`config.mk`:
```
export PLATFORM = ihp-sg13g2
export DESIGN_NAME = dds_voice_engine
export DESIGN_NICKNAME = d
export VERILOG_FILES = /design/src/rtl/dds_voice_engine.sv
export SDC_FILE = /design/constraint.sdc
export NUM_CORES = 1
export LEC_CHECK = 0
export BUFFER_PORTS_ARGS = -buffer_cell sg13g2_buf_2
export CAP_MARGIN = 30
export CORE_MARGIN = 22
export CORE_UTILIZATION = 26
export CTS_BUF_LIST = sg13g2_buf_8
export CTS_CLUSTER_DIAMETER = 120
export CTS_CLUSTER_SIZE = 5
export DETAILED_ROUTE_END_ITERATION = 7
export PLACE_DENSITY = 0.42
export SLEW_MARGIN = 20
export SYNTH_ARGS = -nofsm -noshare
export SYNTH_HDL_FRONTEND = slang
export SYNTH_SLANG_ARGS = --single-unit
```
`constraint.sdc`:
```
create_clock -name clk_in -period 3.2 [get_ports clk_in]
set_input_delay 0.48 -clock clk_in [delete_from_list [all_inputs] [get_ports clk_in]]
set_output_delay 0.48 -clock clk_in [all_outputs]
set_load 0.01 [all_outputs]
```
`src/rtl/dds_voice_engine.sv`:
```
`default_nettype none
// ============================================================================
//  Module   : dds_voice_engine
//  Purpose  : Time-multiplexed multi-voice DDS tone generator. NUM_CH phase
//             accumulators share one adder. Each voice has a duty-pulse wave
//             lookup, a volume DCA and a saturating mixer. The engine is
//             sequenced by an external master slot counter and produces one
//             signed mixed sample per frame.
//  Revision : 1.0 - initial parametrised release
// ----------------------------------------------------------------------------
//  Ports
//    clk_in           in   1          system clock
//    reset_in         in   1          synchronous active-high reset
//    master_count_in  in   CNT_W      frame slot counter, 0 = frame start
//    data_in          in   ACC_W      register write data
//    addr_in          in   CH_BITS+2  {sel[1:0], ch[CH_BITS-1:0]}
//    data_valid_in    in   1          register write strobe
//    data_out         out  OUT_W      last completed mixed sample (held)
//    data_valid_out   out  1          one-cycle pulse when data_out updates
// ----------------------------------------------------------------------------
//  Slot map (grp = master_count_in >> CH_BITS, ch = low CH_BITS bits)
//    grp 0 : phase update   acc[ch] += incr[ch]  (or cleared if reset pending)
//    grp 1 : wave latch     wav[ch] = duty(acc[ch] top 3 bits, type[ch])
//    grp 2 : mix            running saturating sum of channel contributions
//    grp 3+: idle
// ============================================================================
module dds_voice_engine #(
  parameter int NUM_CH    = 4,
  parameter int ACC_W     = 16,
  parameter int VOL_W     = 8,
  parameter int OUT_W     = 16,
  parameter int MIX_SHIFT = $clog2(NUM_CH),
  parameter int CNT_W     = 10
) (
  input  logic                       clk_in,
  input  logic                       reset_in,
  input  logic [CNT_W-1:0]           master_count_in,
  input  logic [ACC_W-1:0]           data_in,
  input  logic [$clog2(NUM_CH)+1:0]  addr_in,
  input  logic                       data_valid_in,
  output logic [OUT_W-1:0]           data_out,
  output logic                       data_valid_out
);

  localparam int CH_BITS = $clog2(NUM_CH);
  localparam int GRP_W   = CNT_W - CH_BITS;

  localparam logic [1:0] SEL_INCR = 2'd0;
  localparam logic [1:0] SEL_VOL  = 2'd1;
  localparam logic [1:0] SEL_CTRL = 2'd2;

  // --------------------------------------------------------------------------
  // Per-channel state
  // --------------------------------------------------------------------------
  logic [ACC_W-1:0]  acc      [NUM_CH];
  logic [ACC_W-1:0]  incr     [NUM_CH];
  logic [VOL_W-1:0]  vol      [NUM_CH];
  logic [1:0]        wtype    [NUM_CH];
  logic [NUM_CH-1:0] en;
  logic [NUM_CH-1:0] rst_pend;
  logic [NUM_CH-1:0] wav;

  // Shared mixer state
  logic [OUT_W-1:0]  mix;
  logic              armed;

  // --------------------------------------------------------------------------
  // Slot decode
  // --------------------------------------------------------------------------
  logic [GRP_W-1:0]   grp;
  logic [CH_BITS-1:0] ch;
  logic               slot_phase;
  logic               slot_latch;
  logic               slot_mix;
  logic               last_ch;

  assign grp        = master_count_in[CNT_W-1:CH_BITS];
  assign ch         = master_count_in[CH_BITS-1:0];
  assign slot_phase = (grp == GRP_W'(0));
  assign slot_latch = (grp == GRP_W'(1));
  assign slot_mix   = (grp == GRP_W'(2));
  assign last_ch    = (ch == CH_BITS'(NUM_CH - 1));

  // --------------------------------------------------------------------------
  // Register write decode
  // --------------------------------------------------------------------------
  logic [1:0]         wr_sel;
  logic [CH_BITS-1:0] wr_ch;

  assign wr_sel = addr_in[CH_BITS+1:CH_BITS];
  assign wr_ch  = addr_in[CH_BITS-1:0];

  // --------------------------------------------------------------------------
  // Duty-pulse wave lookup on the top three phase bits
  // --------------------------------------------------------------------------
  function automatic logic duty_high(input logic [2:0] code, input logic [1:0] t);
    logic h;
    case (t)
      2'd0:    h = code[2];                          // 50.0 %: codes 4-7
      2'd1:    h = &code;                            // 12.5 %: code 7
      2'd2:    h = code[2] & code[1];                // 25.0 %: codes 6-7
      default: h = code[2] & (code[1] | code[0]);    // 37.5 %: codes 5-7
    endcase
    return h;
  endfunction

  logic [2:0] phase_code;
  logic       wav_next;

  assign phase_code = acc[ch][ACC_W-1 -: 3];
  assign wav_next   = duty_high(phase_code, wtype[ch]);

  // --------------------------------------------------------------------------
  // Amplitude: volume bits replicated MSB-first across OUT_W-1 bits so that
  // full-scale volume maps to full-scale positive output. MSB stays zero.
  // --------------------------------------------------------------------------
  logic [VOL_W-1:0] vol_cur;
  logic [OUT_W-1:0] amp;

  assign vol_cur    = vol[ch];
  assign amp[OUT_W-1] = 1'b0;

  for (genvar i = 0; i < OUT_W - 1; i++) begin : g_amp
    assign amp[OUT_W-2-i] = vol_cur[VOL_W-1-(i % VOL_W)];
  end

  // --------------------------------------------------------------------------
  // Channel contribution and saturating accumulate.
  // A low wave uses ~amp, i.e. -(amp+1), so both halves of the pulse span the
  // full signed range symmetrically around -0.5 LSB.
  // --------------------------------------------------------------------------
  logic [OUT_W-1:0] c_raw;
  logic [OUT_W-1:0] c_shifted;
  logic [OUT_W-1:0] contrib;
  logic [OUT_W-1:0] prev;
  logic [OUT_W:0]   sum_ext;
  logic [OUT_W-1:0] sum_sat;

  assign c_raw     = wav[ch] ? amp : ~amp;
  assign c_shifted = $signed(c_raw) >>> MIX_SHIFT;
  assign contrib   = en[ch] ? c_shifted : '0;

  // Channel 0 starts a fresh sum; the stale value from last frame is ignored.
  assign prev      = (ch == '0) ? '0 : mix;
  assign sum_ext   = {prev[OUT_W-1], prev} + {contrib[OUT_W-1], contrib};

  // Overflow shows up as disagreement between the extended sign and the
  // OUT_W-bit sign; the extended sign tells which rail to clamp to.
  always_comb begin
    sum_sat = sum_ext[OUT_W-1:0];
    if (sum_ext[OUT_W] != sum_ext[OUT_W-1]) begin
      sum_sat = sum_ext[OUT_W] ? {1'b1, {(OUT_W-1){1'b0}}}
                               : {1'b0, {(OUT_W-1){1'b1}}};
    end
  end

  // --------------------------------------------------------------------------
  // Phase accumulators, reset-pending flags and channel configuration.
  // Non-blocking semantics give the collision rule for free: a write landing
  // in the same cycle as a channel's slot is seen from the next frame on.
  // A reset-pending set by a write wins over the clear done by the slot.
  // --------------------------------------------------------------------------
  always_ff @(posedge clk_in) begin
    if (reset_in) begin
      for (int i = 0; i < NUM_CH; i++) begin
        acc[i]   <= '0;
        incr[i]  <= '0;
        vol[i]   <= '0;
        wtype[i] <= '0;
      end
      en       <= '0;
      rst_pend <= '0;
    end else begin
      if (slot_phase) begin
        if (rst_pend[ch]) begin
          acc[ch]      <= '0;
          rst_pend[ch] <= 1'b0;
        end else begin
          acc[ch] <= acc[ch] + incr[ch];
        end
      end

      if (data_valid_in) begin
        case (wr_sel)
          SEL_INCR: incr[wr_ch] <= data_in;
          SEL_VOL:  vol[wr_ch]  <= data_in[VOL_W-1:0];
          SEL_CTRL: begin
            wtype[wr_ch] <= data_in[1:0];
            en[wr_ch]    <= data_in[2];
            if (data_in[3]) begin
              rst_pend[wr_ch] <= 1'b1;
            end
          end
          default: ;
        endcase
      end
    end
  end

  // --------------------------------------------------------------------------
  // Wave latch
  // --------------------------------------------------------------------------
  always_ff @(posedge clk_in) begin
    if (reset_in) begin
      wav <= '0;
    end else if (slot_latch) begin
      wav[ch] <= wav_next;
    end
  end

  // --------------------------------------------------------------------------
  // Mixer, arming and output register.
  // After reset the engine stays unarmed until the next frame start so a
  // partially mixed frame is never presented.
  // --------------------------------------------------------------------------
  always_ff @(posedge clk_in) begin
    if (reset_in) begin
      mix            <= '0;
      armed          <= 1'b0;
      data_out       <= '0;
      data_valid_out <= 1'b0;
    end else begin
      data_valid_out <= 1'b0;

      if (master_count_in == '0) begin
        armed <= 1'b1;
      end

      if (slot_mix) begin
        mix <= sum_sat;
        if (last_ch && armed) begin
          data_out       <= sum_sat;
          data_valid_out <= 1'b1;
        end
      end
    end
  end

endmodule
`default_nettype wire

```
### Word level (Yosys, flattened, before mapping)

Memory sizes are Yosys's and may differ from the RTL's.
Index checks and enable logic that the tools add are counted.

| word-level totals | value |
|---|---|
| output and inout port bits | 17 |
| ROM bits | 0 |
| latch bits | 0 |
| memories kept | 4 |
| register bits | 46 |
| word-level logic and storage cells | 110 |
| memory bits (writable) | 168 |
| input bits | 33 |

Memories:

| memory | depth | bits a word | rd ports | clocked after Yosys merged registers in | wr ports | RTL line | text |
|---|---|---|---|---|---|---|---|
| acc | 4 | 16 | 1 | 0 | 4 | 55 | `logic [ACC_W-1:0] acc [NUM_CH];` |
| incr | 4 | 16 | 1 | 0 | 4 | 56 | `logic [ACC_W-1:0] incr [NUM_CH];` |
| vol | 4 | 8 | 1 | 0 | 4 | 57 | `logic [VOL_W-1:0] vol [NUM_CH];` |
| wtype | 4 | 2 | 1 | 0 | 4 | 58 | `logic [1:0] wtype [NUM_CH];` |

| cells by class | value |
|---|---|
| equal/unequal tests | 8 |
| shift-type cells | 0 |
| $mul | 0 |
| divide/modulo/power cells | 0 |
| bitwise logic cells | 9 |
| multiplexer cells | 60 |
| $lt $le $gt $ge | 4 |
| reductions and logical operators | 16 |
| add/subtract/negate cells | 2 |

Operator list:

| operator | number |
|---|---|
| $mux W16 | 8 |
| $mux W1 | 32 |
| $reduce_or A16 Y1 | 2 |
| $mux W4 | 6 |
| $add A16 B16 Y17 | 1 |
| $add A16 B16 Y16 | 1 |
| $not A15 Y16 | 1 |
| $logic_not A10 Y1 | 1 |
| $mux W2 | 5 |
| $bwmux W4 | 2 |
| $eq A8 B1 Y1 const B | 1 |
| $eq A8 B2 Y1 const B | 1 |
| $logic_not A8 Y1 | 1 |
| $mux W8 | 1 |
| $reduce_or A8 Y1 | 1 |
| $bmux W1 S2 | 3 |
| $eq A2 B2 Y1 const B | 3 |
| $logic_not A2 Y1 | 3 |
| $lt A2 B3 Y1 const B | 2 |
| $and A4 B4 Y4 | 1 |
| $demux W1 S2 | 2 |
| $eq A2 B1 Y1 const B | 2 |
| $ge A2 B1 Y1 const B | 2 |
| $not A4 Y4 | 1 |
| other kinds (10) | 16 |

### Depth between registers and ports, before layout

Gate-level depths: netlist (run 1).

| depth | value |
|---|---|
| depth after elaboration | 13 |
| gate-level depth with buffers | 20 |
| gate-level depth less buffers | 13 |

### Worst setup path after synthesis (run 1)

No wires, ideal clock.

| timing path | value |
|---|---|
| path kind | in2reg |
| start point | in master_count_in[1] |
| end point | reg mix[12] |
| setup slack | 634 ps |
| stages | 20 |
| arrival time | 2440 ps |
| buffers on the path | 7 |
| setup time | 126 ps |
| data required time | 3074 ps |
| cell sequence | buf_8 mux4_1 buf_4 nand3b_1 nand3_1 a22oi_1 a21o_1 buf_2 o21ai_1 or3_1 buf_2 and4_1 buf_2 or2_2 buf_8 nor2_2 buf_8 inv_1 a221oi_1 nor3_1 |

| on the way | value |
|---|---|
| longest elaborated chain between the ends | 7 |
| elaborated cells on any way between the ends | 14 |
| those cells by class | 1 x add/sub; 1 x eq/ne; 9 x mux; 1 x bitwise; 1 x reduce/logical; 1 x memory |

RTL lines:

| what | RTL line | text |
|---|---|---|
| from (decl) | 37 | `input logic [CNT_W-1:0] master_count_in,` |
| $mem_v2 Z4 W8 / $bmux W1 S2 (equally long branches) | -- |  |
| $not A15 Y16 / $mux W1 (equally long branches) | 139 | `assign c_raw = wav[ch] ? amp : ~amp;` |
| $mux W16 | 139 |  |
| $mux W16 | 141 | `assign contrib = en[ch] ? c_shifted : '0;` |
| $add A16 B16 Y17 * | 145 | `assign sum_ext = {prev[OUT_W-1], prev} + {contrib[OUT_W-1], contrib};` |
| $mux W16 / $ne A1 B1 Y1 (equally long branches) | 152, 151 |  |
| $mux W16 * | 151 | `if (sum_ext[OUT_W] != sum_ext[OUT_W-1]) begin` |
| to (signal assigned) | 230 | `mix <= sum_sat;` |
| to (decl) | 64 | `logic [OUT_W-1:0] mix;` |

Every way passes the cells marked *; elsewhere a longest branch is shown, timed or not. The select of a mux whose other input is x is not followed.
A chain may end at the register's enable or synchronous reset.

==> results of run 1 <==
## layout by cell type (no fill, tap or decap), types with 2 or more instances in the layout
cell,count
a21o_1,9
a21oi_1,61
a221oi_1,8
a22oi_1,46
and2_1,24
and3_1,3
buf_1,88
buf_2,57
buf_4,2
buf_8,60
dfrbpq_1,214
inv_1,60
inv_2,2
mux2_1,78
mux4_1,45
nand2_1,130
nand2b_1,17
nand3_1,21
nand3b_1,3
nand4_1,8
nor2_1,108
nor2_2,4
nor2b_1,80
nor3_1,43
nor4_1,6
o21ai_1,120
or2_1,16
or3_1,10
or4_1,2
tiehi,214
xnor2_1,43
xor2_1,16
## synth_stat cells (all sizes together)
cell type | instances | area (sq um)
or4 | 2 | 29.0
nand4 | 8 | 87.1
nand3 | 21 | 191
and2 | 24 | 218
inv | 60 | 328
dfrbpq | 214 | 10500
and4 | 1 | 14.5
nand3b | 3 | 38.1
a21oi | 62 | 568
nor3 | 44 | 406
xor2 | 16 | 232
nor2b | 80 | 726
or2 | 17 | 156
a21o | 9 | 114
nand2 | 131 | 954
and3 | 3 | 38.1
or3 | 10 | 127
buf | 101 | 992
xnor2 | 43 | 624
nor2 | 112 | 827
nand2b | 17 | 154
mux4 | 45 | 1710
mux2 | 79 | 1440
a22oi | 46 | 499
tiehi | 1 | 7.26
a221oi | 8 | 116
nor4 | 6 | 65.3
o21ai | 120 | 1090
## worst max path at each step
stage | startpoint | endpoint | slack (ps) | cells after the start
after detailed placement | master_count_in[0] | acc[0][15] | 80 | 16
after global placement | master_count_in[0] | acc[1][15] | 160 | 16
after global routing | master_count_in[0] | acc[1][15] | 200 | 17
after floorplan | master_count_in[1] | mix[12] | 630 | 20
after CTS | master_count_in[0] | acc[0][15] | 400 | 16
final | master_count_in[0] | acc[1][15] | 390 | 17
## power groups by stage
| stage | registers, W | clock network [W] | logic [W] |
|---|---|---|---|
| detailed placement | 0.00368 | 0 | 0.000267 |
| global route | 0.00365 | 0.00232 | 0.000295 |
| finish | 0.00365 | 0.00216 | 0.000267 |
| global placement | 0.00368 | 0 | 0.000266 |
| CTS | 0.00365 | 0.00221 | 0.000267 |
| floorplan | 0.00368 | 0 | 0.000197 |
## stage by stage
step	total power, W	instances	util, %	area [sq um]
detailed placement	0.00395	1544	28.2	24000
global route	0.00627	1604	29.9	25400
finish	0.00608	1604	29.9	25400
global placement	0.00395	1544	28.2	24000
floorplan	0.00388	1496	-	23800
CTS	0.00612	1604	29.9	25400
## per-layer routing
metal | GRT usage (%) | vias up | part of all wire (%)
Metal2 | 13.3 | 4387 | 53
Metal1 | - | 5060 | -
Metal3 | 9.36 | 76 | 47
Metal4 | 0.00756 | 0 | 0.55
Metal5 | 0 | - | 0
## cells by family (layout without fill, tap and decap cells)
kind of cell	after synthesis	count (layout)	synth area share, %
other	1	214	0.0326
buffers and inverters	161	269	5.94
muxes	124	124	14.2
and+or+nand+nor	479	479	18.1
AOI/OAI and AO/OA	245	245	10.7
xor gates and xnor gates	59	59	3.85
DFF	214	214	47.1
## sequential cells by signal (all words and copies together) (netlist names)
signal and flops:
acc 64, incr 64, vol 32, data_out 16, mix 16, wtype 8
en 4, rst_pend 4, wav 4, armed 1, data_valid_out 1
## worst min-delay path, stage by stage, from the launching register on
cell	delay, ps
dfrbpq_1	180
nand2_1	40
o21ai_1	40
## layout make-up
cell class / instances / area share [%]
tie: 214 / 6.11
timing repair buffer: 149 / 4.85
clock inverter: 2 / 0.0500
multi-input combinational: 907 / 41.0
clock buffer: 58 / 5.39
sequential: 214 / 41.3
inverter: 60 / 1.29
==> impl_metrics.toml, run 1 <==
[routing]
wl_per_cell_um = 29.6
drc = 0
metal2_length_um = 25000
dr_total_vias = 9523
drt-total-wl_um = 47500
vias_per_cell = 5.94
metal3RoutedLength_um = 22200
drt_first_pass_iters = 4
ant_nets = 0
dr_wl_metal4_um = 263
drt-initial-drc-count = 333

[final_layout]
syn2layout_area_growth_pct = 14.2
area.sequential_sq_um = 10500
num_antenna_cells = 0
multi_input_area_sq_um = 10400
nFillCells = 5712
nets = 1632
post_route_cells_drive_above_1_share_pct = 8.10

[clock_network]
cts-htree-levels = 3
cts_buffers = 53
post_cts.repair.setup_buffers = 0
cts_buffer_depth = 3
cts_tree = "built"
root_buffer = "buf_8"
clk_pin_slew_ps = 30
clock_latency_ps = 310
cts-resized-gates = 0
holdBufCountCts = 0
cts_num_sinks = 214

[global_route]
grt_max_degree = 9
grt_pass1_vias = 10200
grt_pass1_wl_um = 72600
grt_antenna_before_repair = 0
grt_remaining_overflow = 0
grtUsageTotal_pct = 5.56

[timing]
finalCritPeriodShare_pct = 87.8
rsz0062_at_grt = "no"
finalCriticalPeriod_ps = 2810
worst_pin_slew_ps = 870
timing.fmax_mhz = 356
tns_ps = 0
skew_ps = 11.6
whs_ps = 282
final-hold-violation-count = 0
timing.slew.headroom_pct = 65.3
drv_fanout = 0
setup_viol = 0
finalWorstSetupSlack_ps = 391
drv_slew = 0

[logic_synthesis]
syn_inst = 1283
syn_area_sq_um = 22200
yosysUniqueCellTypes = 39
synth-seq-cells = 214
yosysWarningCount = 1
seq_area_frac_synth_pct = 47.1
avgSynthCellArea_sq_um = 17.3

[floorplanning]
core_area_sq_um = 85100
rows = 77
taps = 0
fp.dieArea_sq_um = 113000
die_x_um = 336
initial_core_util_pct = 26.1
boundaryPins = 50
chipHeight_um = 336

[power]
p_comb_share_pct = 4.4
pwr_density_cell_nw_per_um2 = 239
p_leak_nw = 3820
p_int_w = 0.00509
vdd_ir_drop_max_mv = 3.60
clkPwrFrac_pct = 35.6
p_seq_share_pct = 60.0
swShare_pct = 16.3
power.switching_w = 0.000991

[worst_setup_path]
cpMaxStageDelayCell = "xnor2_1"
path_cells = "buf_2 -> buf_2 -> buf_2 -> buf_4 -> mux4_1 -> nor2_1 -> o21ai_1 -> nand3_1 -> a21o_1 -> a221oi_1 -> a221oi_1 -> or3_1 -> a21oi_2 -> a21oi_1 -> o21ai_1 -> xnor2_1 -> o21ai_1"
crit_required_ps = 3370
path_class = "primary input to register"
reg2reg_to = "mix[14]"
worst_ep_arrival_time_ps = 2980
cp_slowest_stage_delay_ps = 220
cp_top_family = "compound AO/OA/AOI/OAI gates"
reg2reg_from = "wav[3]"
ff2ff_path_depth = 14
path_buf_inv = 4
worst_setup_path_start_kind = "primary input"
path_max_fanout = 8
cp-end-kind = "register"
ff2ff_setup_slack_ps = 620

[place]
io_buffer_count = 49
gp_congestion = 0.482
hpwlAfterDp_um = 36000
pre_cts_ws_ps = 79.4

[status]
status = "completed"

[hold_path]
holdCritStartpoint = "acc[0][3]"
hold_end = "acc[0][3]"
holdPathStages = 2
hold_path.class = "register to register"

[flow_run]
max-cap-violations = 0
Note: power is estimated with default switching activity, not from simulation.
==> run 2: changes to the inputs <==
--- a/config.mk
+++ b/config.mk
@@ -7,13 +7,15 @@
 export LEC_CHECK = 0
 export BUFFER_PORTS_ARGS = -buffer_cell sg13g2_buf_2
 export CAP_MARGIN = 30
-export CORE_MARGIN = 22
+export CELL_PAD_IN_SITES_DETAIL_PLACEMENT = 1
+export CELL_PAD_IN_SITES_GLOBAL_PLACEMENT = 1
+export CORE_MARGIN = 25
 export CORE_UTILIZATION = 26
 export CTS_BUF_LIST = sg13g2_buf_8
 export CTS_CLUSTER_DIAMETER = 120
 export CTS_CLUSTER_SIZE = 5
 export DETAILED_ROUTE_END_ITERATION = 7
-export PLACE_DENSITY = 0.42
+export PLACE_DENSITY = 0.49
 export SLEW_MARGIN = 20
 export SYNTH_ARGS = -nofsm -noshare
 export SYNTH_HDL_FRONTEND = slang
==> impl_metrics.toml, run 2 (synthesis gave the netlist of run 1 again) <==
[status]
status = "completed"

[global_route]
grt_pass1_wl_um = 77700
grt_antenna_before_repair = 0
grtUsageTotal_pct = 5.75
grt_pass1_vias = 10600
grt_remaining_overflow = 0
grt_max_degree = 9

[timing]
skew_ps = 9.67
worst_pin_slew_ps = 619
tns_ps = 0
finalCritPeriodShare_pct = 88.8
drv_slew = 0
rsz0062_at_grt = "no"
final-hold-violation-count = 0
timing.fmax_mhz = 352
setup_viol = 0
drv_fanout = 0
timing.slew.headroom_pct = 75.3
finalCriticalPeriod_ps = 2840
whs_ps = 285

[final_layout]
num_antenna_cells = 0
syn2layout_area_growth_pct = 14.7
nets = 1646
layout_common_cells = "214 x dfrbpq_1, 214 x tiehi, 130 x nand2_1"
reg_top3 = "acc (64), incr (64), vol (32)"
post_route_cells_drive_above_1_share_pct = 8.29

[clock_network]
holdBufCountCts = 0
clock_latency_ps = 310
post_cts.repair.setup_buffers = 0
root_buffer = "buf_8"
cts_buffer_depth = 3
cts-resized-gates = 0
cts_tree = "built"
cts_num_sinks = 214
cts_buffers = 52
cts-htree-levels = 3
clk_pin_slew_ps = 30

[hold_path]
hold_path.class = "register to register"
holdPathStages = 2

[power]
p_leak_nw = 3610
pwr_density_cell_nw_per_um2 = 238
vdd_ir_drop_max_mv = 3.41

[worst_setup_path]
cp_slowest_stage_delay_ps = 220
ff2ff_path_depth = 14
path_max_fanout = 8
cpMaxStageDelayCell = "a221oi_1"
path_common_cell = "buf_2"
path_class = "primary input to register"
cp-end-kind = "register"
crit_required_ps = 3380
path_cells = "buf_2 -> buf_2 -> buf_2 -> buf_2 -> mux4_1 -> or2_1 -> a21oi_1 -> or3_1 -> a21o_1 -> a221oi_1 -> a221oi_1 -> or3_1 -> a21oi_2 -> a21oi_1 -> o21ai_1 -> xnor2_1 -> o21ai_1"
worst_setup_path_start_kind = "primary input"
worst_ep_arrival_time_ps = 3020

[routing]
drt_first_pass_iters = 4
vias_per_cell = 5.93
metal3RoutedLength_um = 24400
dr_wl_metal4_um = 289
drt-initial-drc-count = 351
top_layer = "Metal4"
ant_nets = 0
wl_per_cell_um = 31.6
metal2_length_um = 26400
dr_total_vias = 9591
drt-total-wl_um = 51000
drc = 0

[place]
hpwlAfterDp_um = 39500
gp_congestion = 0.486
io_buffer_count = 49

[floorplanning]
taps = 0
chipHeight_um = 342
core_area_sq_um = 83800
boundaryPins = 50
fp.dieArea_sq_um = 117000
initial_core_util_pct = 26.5
die_x_um = 342
rows = 76

[flow_run]
max-cap-violations = 0
## run 2: worst max-delay path, delay by kind of cell
kind	cells	cell delay [ps]
AO/OA/AOI/OAI	8	920
buffers and inverters	4	750
AND/OR/NAND/NOR	3	500
XOR/XNOR	1	200
multiplexers	1	180
## run 2: cell type report
cell class | count | area (sq um)
clock buffers | 57 | 1340
clock inverters | 1 | 5.44
fillers | 6033 | 58300
inverters | 60 | 328
multi-input cells | 907 | 10400
flip-flops and latches | 214 | 10500
tie cells | 214 | 1550
repair buffers | 164 | 1380
## run 2: worst paths after layout
path / startpoint / end / slack, ps
setup / recovery: master_count_in[0] / acc[0][15] / 360
hold reg to reg: acc[2][3] / acc[2][3] / 290
hold / removal: acc[2][3] / acc[2][3] / 290
setup reg to reg: wav[3] / data_out[12] / 570
## run 2: per-stage QoR
step | setup WS, ps | instance area (sq um) | util (%) | total power, W | std cells
4_1_cts | 349 | 25500 | 30.4 | 0.00610 | 1617
3_5_place_dp | 35.3 | 24200 | 28.8 | 0.00396 | 1559
3_3_place_gp | 60.8 | 24200 | 28.8 | 0.00395 | 1559
5_1_grt | 148 | 25500 | 30.4 | 0.00625 | 1617
2_1_floorplan | 634 | 23800 | - | 0.00388 | 1496
6_report | 359 | 25500 | 30.4 | 0.00607 | 1617
## run 2: metal layers
layer / global-route usage, % / vias up
Metal5: 0 / -
Metal2: 13.3 / 4459
Metal3: 9.94 / 49
Metal4: 0 / 0
Metal1: - / 5083
## run 2: where the power goes
group	internal, W	total (W)	switching (W)
combinational	0.000114	0.000269	0.000155
sequential	0.00365	0.00365	0.00000658
clock	0.00130	0.00215	0.000837
==> run 3: changes to the inputs <==
--- a/config.mk
+++ b/config.mk
@@ -5,9 +5,10 @@
 export SDC_FILE = /design/constraint.sdc
 export NUM_CORES = 1
 export LEC_CHECK = 0
+export ABC_AREA = 1
 export BUFFER_PORTS_ARGS = -buffer_cell sg13g2_buf_2
 export CAP_MARGIN = 30
-export CELL_PAD_IN_SITES_DETAIL_PLACEMENT = 1
+export CELL_PAD_IN_SITES_DETAIL_PLACEMENT = 0
 export CELL_PAD_IN_SITES_GLOBAL_PLACEMENT = 1
 export CORE_MARGIN = 25
 export CORE_UTILIZATION = 26
@@ -15,7 +16,7 @@
 export CTS_CLUSTER_DIAMETER = 120
 export CTS_CLUSTER_SIZE = 5
 export DETAILED_ROUTE_END_ITERATION = 7
-export PLACE_DENSITY = 0.49
+export PLACE_DENSITY = 0.5
 export SLEW_MARGIN = 20
 export SYNTH_ARGS = -nofsm -noshare
 export SYNTH_HDL_FRONTEND = slang
==> impl_metrics.toml, run 3 <==
[floorplanning]
boundaryPins = 50
die_x_um = 331
taps = 0
initial_core_util_pct = 26.5
chipHeight_um = 331
rows = 73
fp.dieArea_sq_um = 109000
core_area_sq_um = 77200

[timing]
drv_fanout = 0
final-hold-violation-count = 0
finalCritPeriodShare_pct = 89.3
rsz0062_at_grt = "no"
timing.slew.headroom_pct = 76.2
drv_slew = 0
skew_ps = 9.72
finalCriticalPeriod_ps = 2860
timing.fmax_mhz = 350
worst_pin_slew_ps = 597
tns_ps = 0
setup_viol = 0

[routing]
drt_first_pass_iters = 4
dr_total_vias = 9549
drc = 0
vias_per_cell = 5.54
drt-initial-drc-count = 380
wl_per_cell_um = 28.0
ant_nets = 0
drt-total-wl_um = 48300

[final_layout]
post_route_cells_drive_above_1_share_pct = 12.6
final_area_sq_um = 23900
nets = 1752
nFillCells = 5318
reg_top3 = "acc (64), incr (64), vol (32)"
num_antenna_cells = 0
final_common_cell = "nand2_1"
syn2layout_area_growth_pct = 16.7
layout_common_cells = "279 x nand2_1, 214 x dfrbpq_1, 214 x tiehi"
instances_no_fill = 1723

[global_route]
grt_pass1_vias = 10100
grt_max_degree = 9
grt_antenna_before_repair = 0
grt_remaining_overflow = 0
grtUsageTotal_pct = 5.88
grt_pass1_wl_um = 73000

[worst_setup_path]
cpMaxStageDelayCell = "buf_1"
worst_ep_arrival_time_ps = 3020
cp_slowest_stage_delay_ps = 200
worst_setup_path_start_kind = "primary input"
path_common_cell = "nand3_1"
cp-end-kind = "register"
startpoint = "master_count_in[0]"
path_max_fanout = 8
reg2reg_from = "wav[0]"
path_class = "primary input to register"
crit_required_ps = 3360
path_buf_inv = 6
cp_top_family = "simple AND/OR/NAND/NOR gates"

[clock_network]
cts_num_sinks = 214
clk_pin_slew_ps = 30
cts-htree-levels = 3
post_cts.repair.setup_buffers = 0
cts_buffer_depth = 3
holdBufCountCts = 0
cts_tree = "built"
cts_buffers = 52
root_buffer = "buf_8"
clock_latency_ps = 290
cts-resized-gates = 0

[logic_synthesis]
synth-seq-cells = 214
synth_top_area_share_pct = 51.2
synth_most_common_cell = "nand2_1"
yosysWarningCount = 1
synth_common_cells = "279 x nand2_1, 214 x dfrbpq_1, 212 x o21ai_1"
syn_area_sq_um = 20500
avgSynthCellArea_sq_um = 14.9
synth_ff_type = "dfrbpq_1"
yosysUniqueCellTypes = 33
syn_inst = 1369
yosys.area.top_type = "dfrbpq_1"
seq_area_frac_synth_pct = 51.2
synth.area.top_cells = "dfrbpq_1 51%, nand2_1 9.9%, o21ai_1 9.4%"

[power]
p_int_w = 0.00502
power.switching_w = 0.00101
swShare_pct = 16.8
p_seq_share_pct = 60.7
p_comb_share_pct = 4.0
pwr_density_cell_nw_per_um2 = 253
p_leak_nw = 3390
clkPwrFrac_pct = 35.3
vdd_ir_drop_max_mv = 12.4

[place]
hpwlAfterDp_um = 37000
place_inst = 1665
io_buffer_count = 49
gp_congestion = 0.456
postPlaceCellArea_sq_um = 22500

[flow_run]
max-cap-violations = 0

[hold_path]
holdCritStartpoint = "incr[2][10]"
hold_path.class = "register to register"

[status]
status = "completed"
==> run 3: cell count changes in the layout (fill, tap and decap cells not counted), sizes merged, moves of 27 or more <==
cell,before,now
mux2,79,0
nand3,21,60
o21ai,120,212
nor2,112,157
nor3,44,17
inv,61,114
nand2,131,316
xnor2,43,9
mux4,45,0
nor2b,80,29
==> run 3: path summary, 6_finish.rpt <==
kind                                    end  slack [ps]  cells after the start
worst max register to register  data_out[7]         700                     27
worst min register to register  incr[2][10]         290                      2
worst max-delay path             acc[2][14]         340                     27
worst min-delay path            incr[2][10]         290                      2
==> run 3: final cells by class <==
class                      count  area, sq um  area share [%]
timing repair buffer         147         1240            5.21
tie                          214         1550            6.50
clock inverter                 1         5.44          0.0228
multi-input combinational    977         8620            36.1
clock buffer                  57         1340            5.63
sequential                   214        10500            43.9
inverter                     113          631            2.64
==> run 3: metrics by stage <==
| step | total power [W] | util [%] | hold WS, ps | worst slack, ps |
|---|---|---|---|---|
| after floorplan | 0.00385 | - | 268 | 587 |
| after CTS | 0.00608 | 30.9 | 290 | 337 |
| final | 0.00604 | 30.9 | 287 | 341 |
| after global placement | 0.00394 | 29.2 | 277 | 50.1 |
| after global routing | 0.00624 | 30.9 | 300 | 40.4 |
| after detailed placement | 0.00394 | 29.2 | 281 | 4.62 |
==> run 3: cell families (layout without fill, tap and decap cells) <==
kind of cell / Yosys count / in the layout / synth area share, %
and+or+nand+nor: 629 / 629 / 25.5
DFF: 214 / 214 / 51.2
buffers and inverters: 177 / 318 / 6.59
AOI/OAI and AO/OA: 332 / 332 / 15.5
xor gates and xnor gates: 16 / 16 / 1.14
other: 1 / 214 / 0.0355
==> run 3: worst reg2reg max path, delay by kind of cell (launching register included) <==
kind                   cells  stage delay, ps
and+or+nand+nor           23            1820
buffers and inverters      4             400
DFF                        1             200
==> run 3: routing by layer <==
metal	global-route usage [%]	wire length, um
Metal4	0	328
Metal2	14.2	26200
Metal5	0	0
Metal3	9.73	21800
==> run 3: power groups by stage <==
stage               Combinational [W]  Clock, W  Sequential, W
finish                       0.000240   0.00213        0.00367
global route                 0.000276   0.00230        0.00367
CTS                          0.000242   0.00217        0.00367
detailed placement           0.000241         0        0.00370
global placement             0.000242         0        0.00370
floorplan                    0.000153         0        0.00370
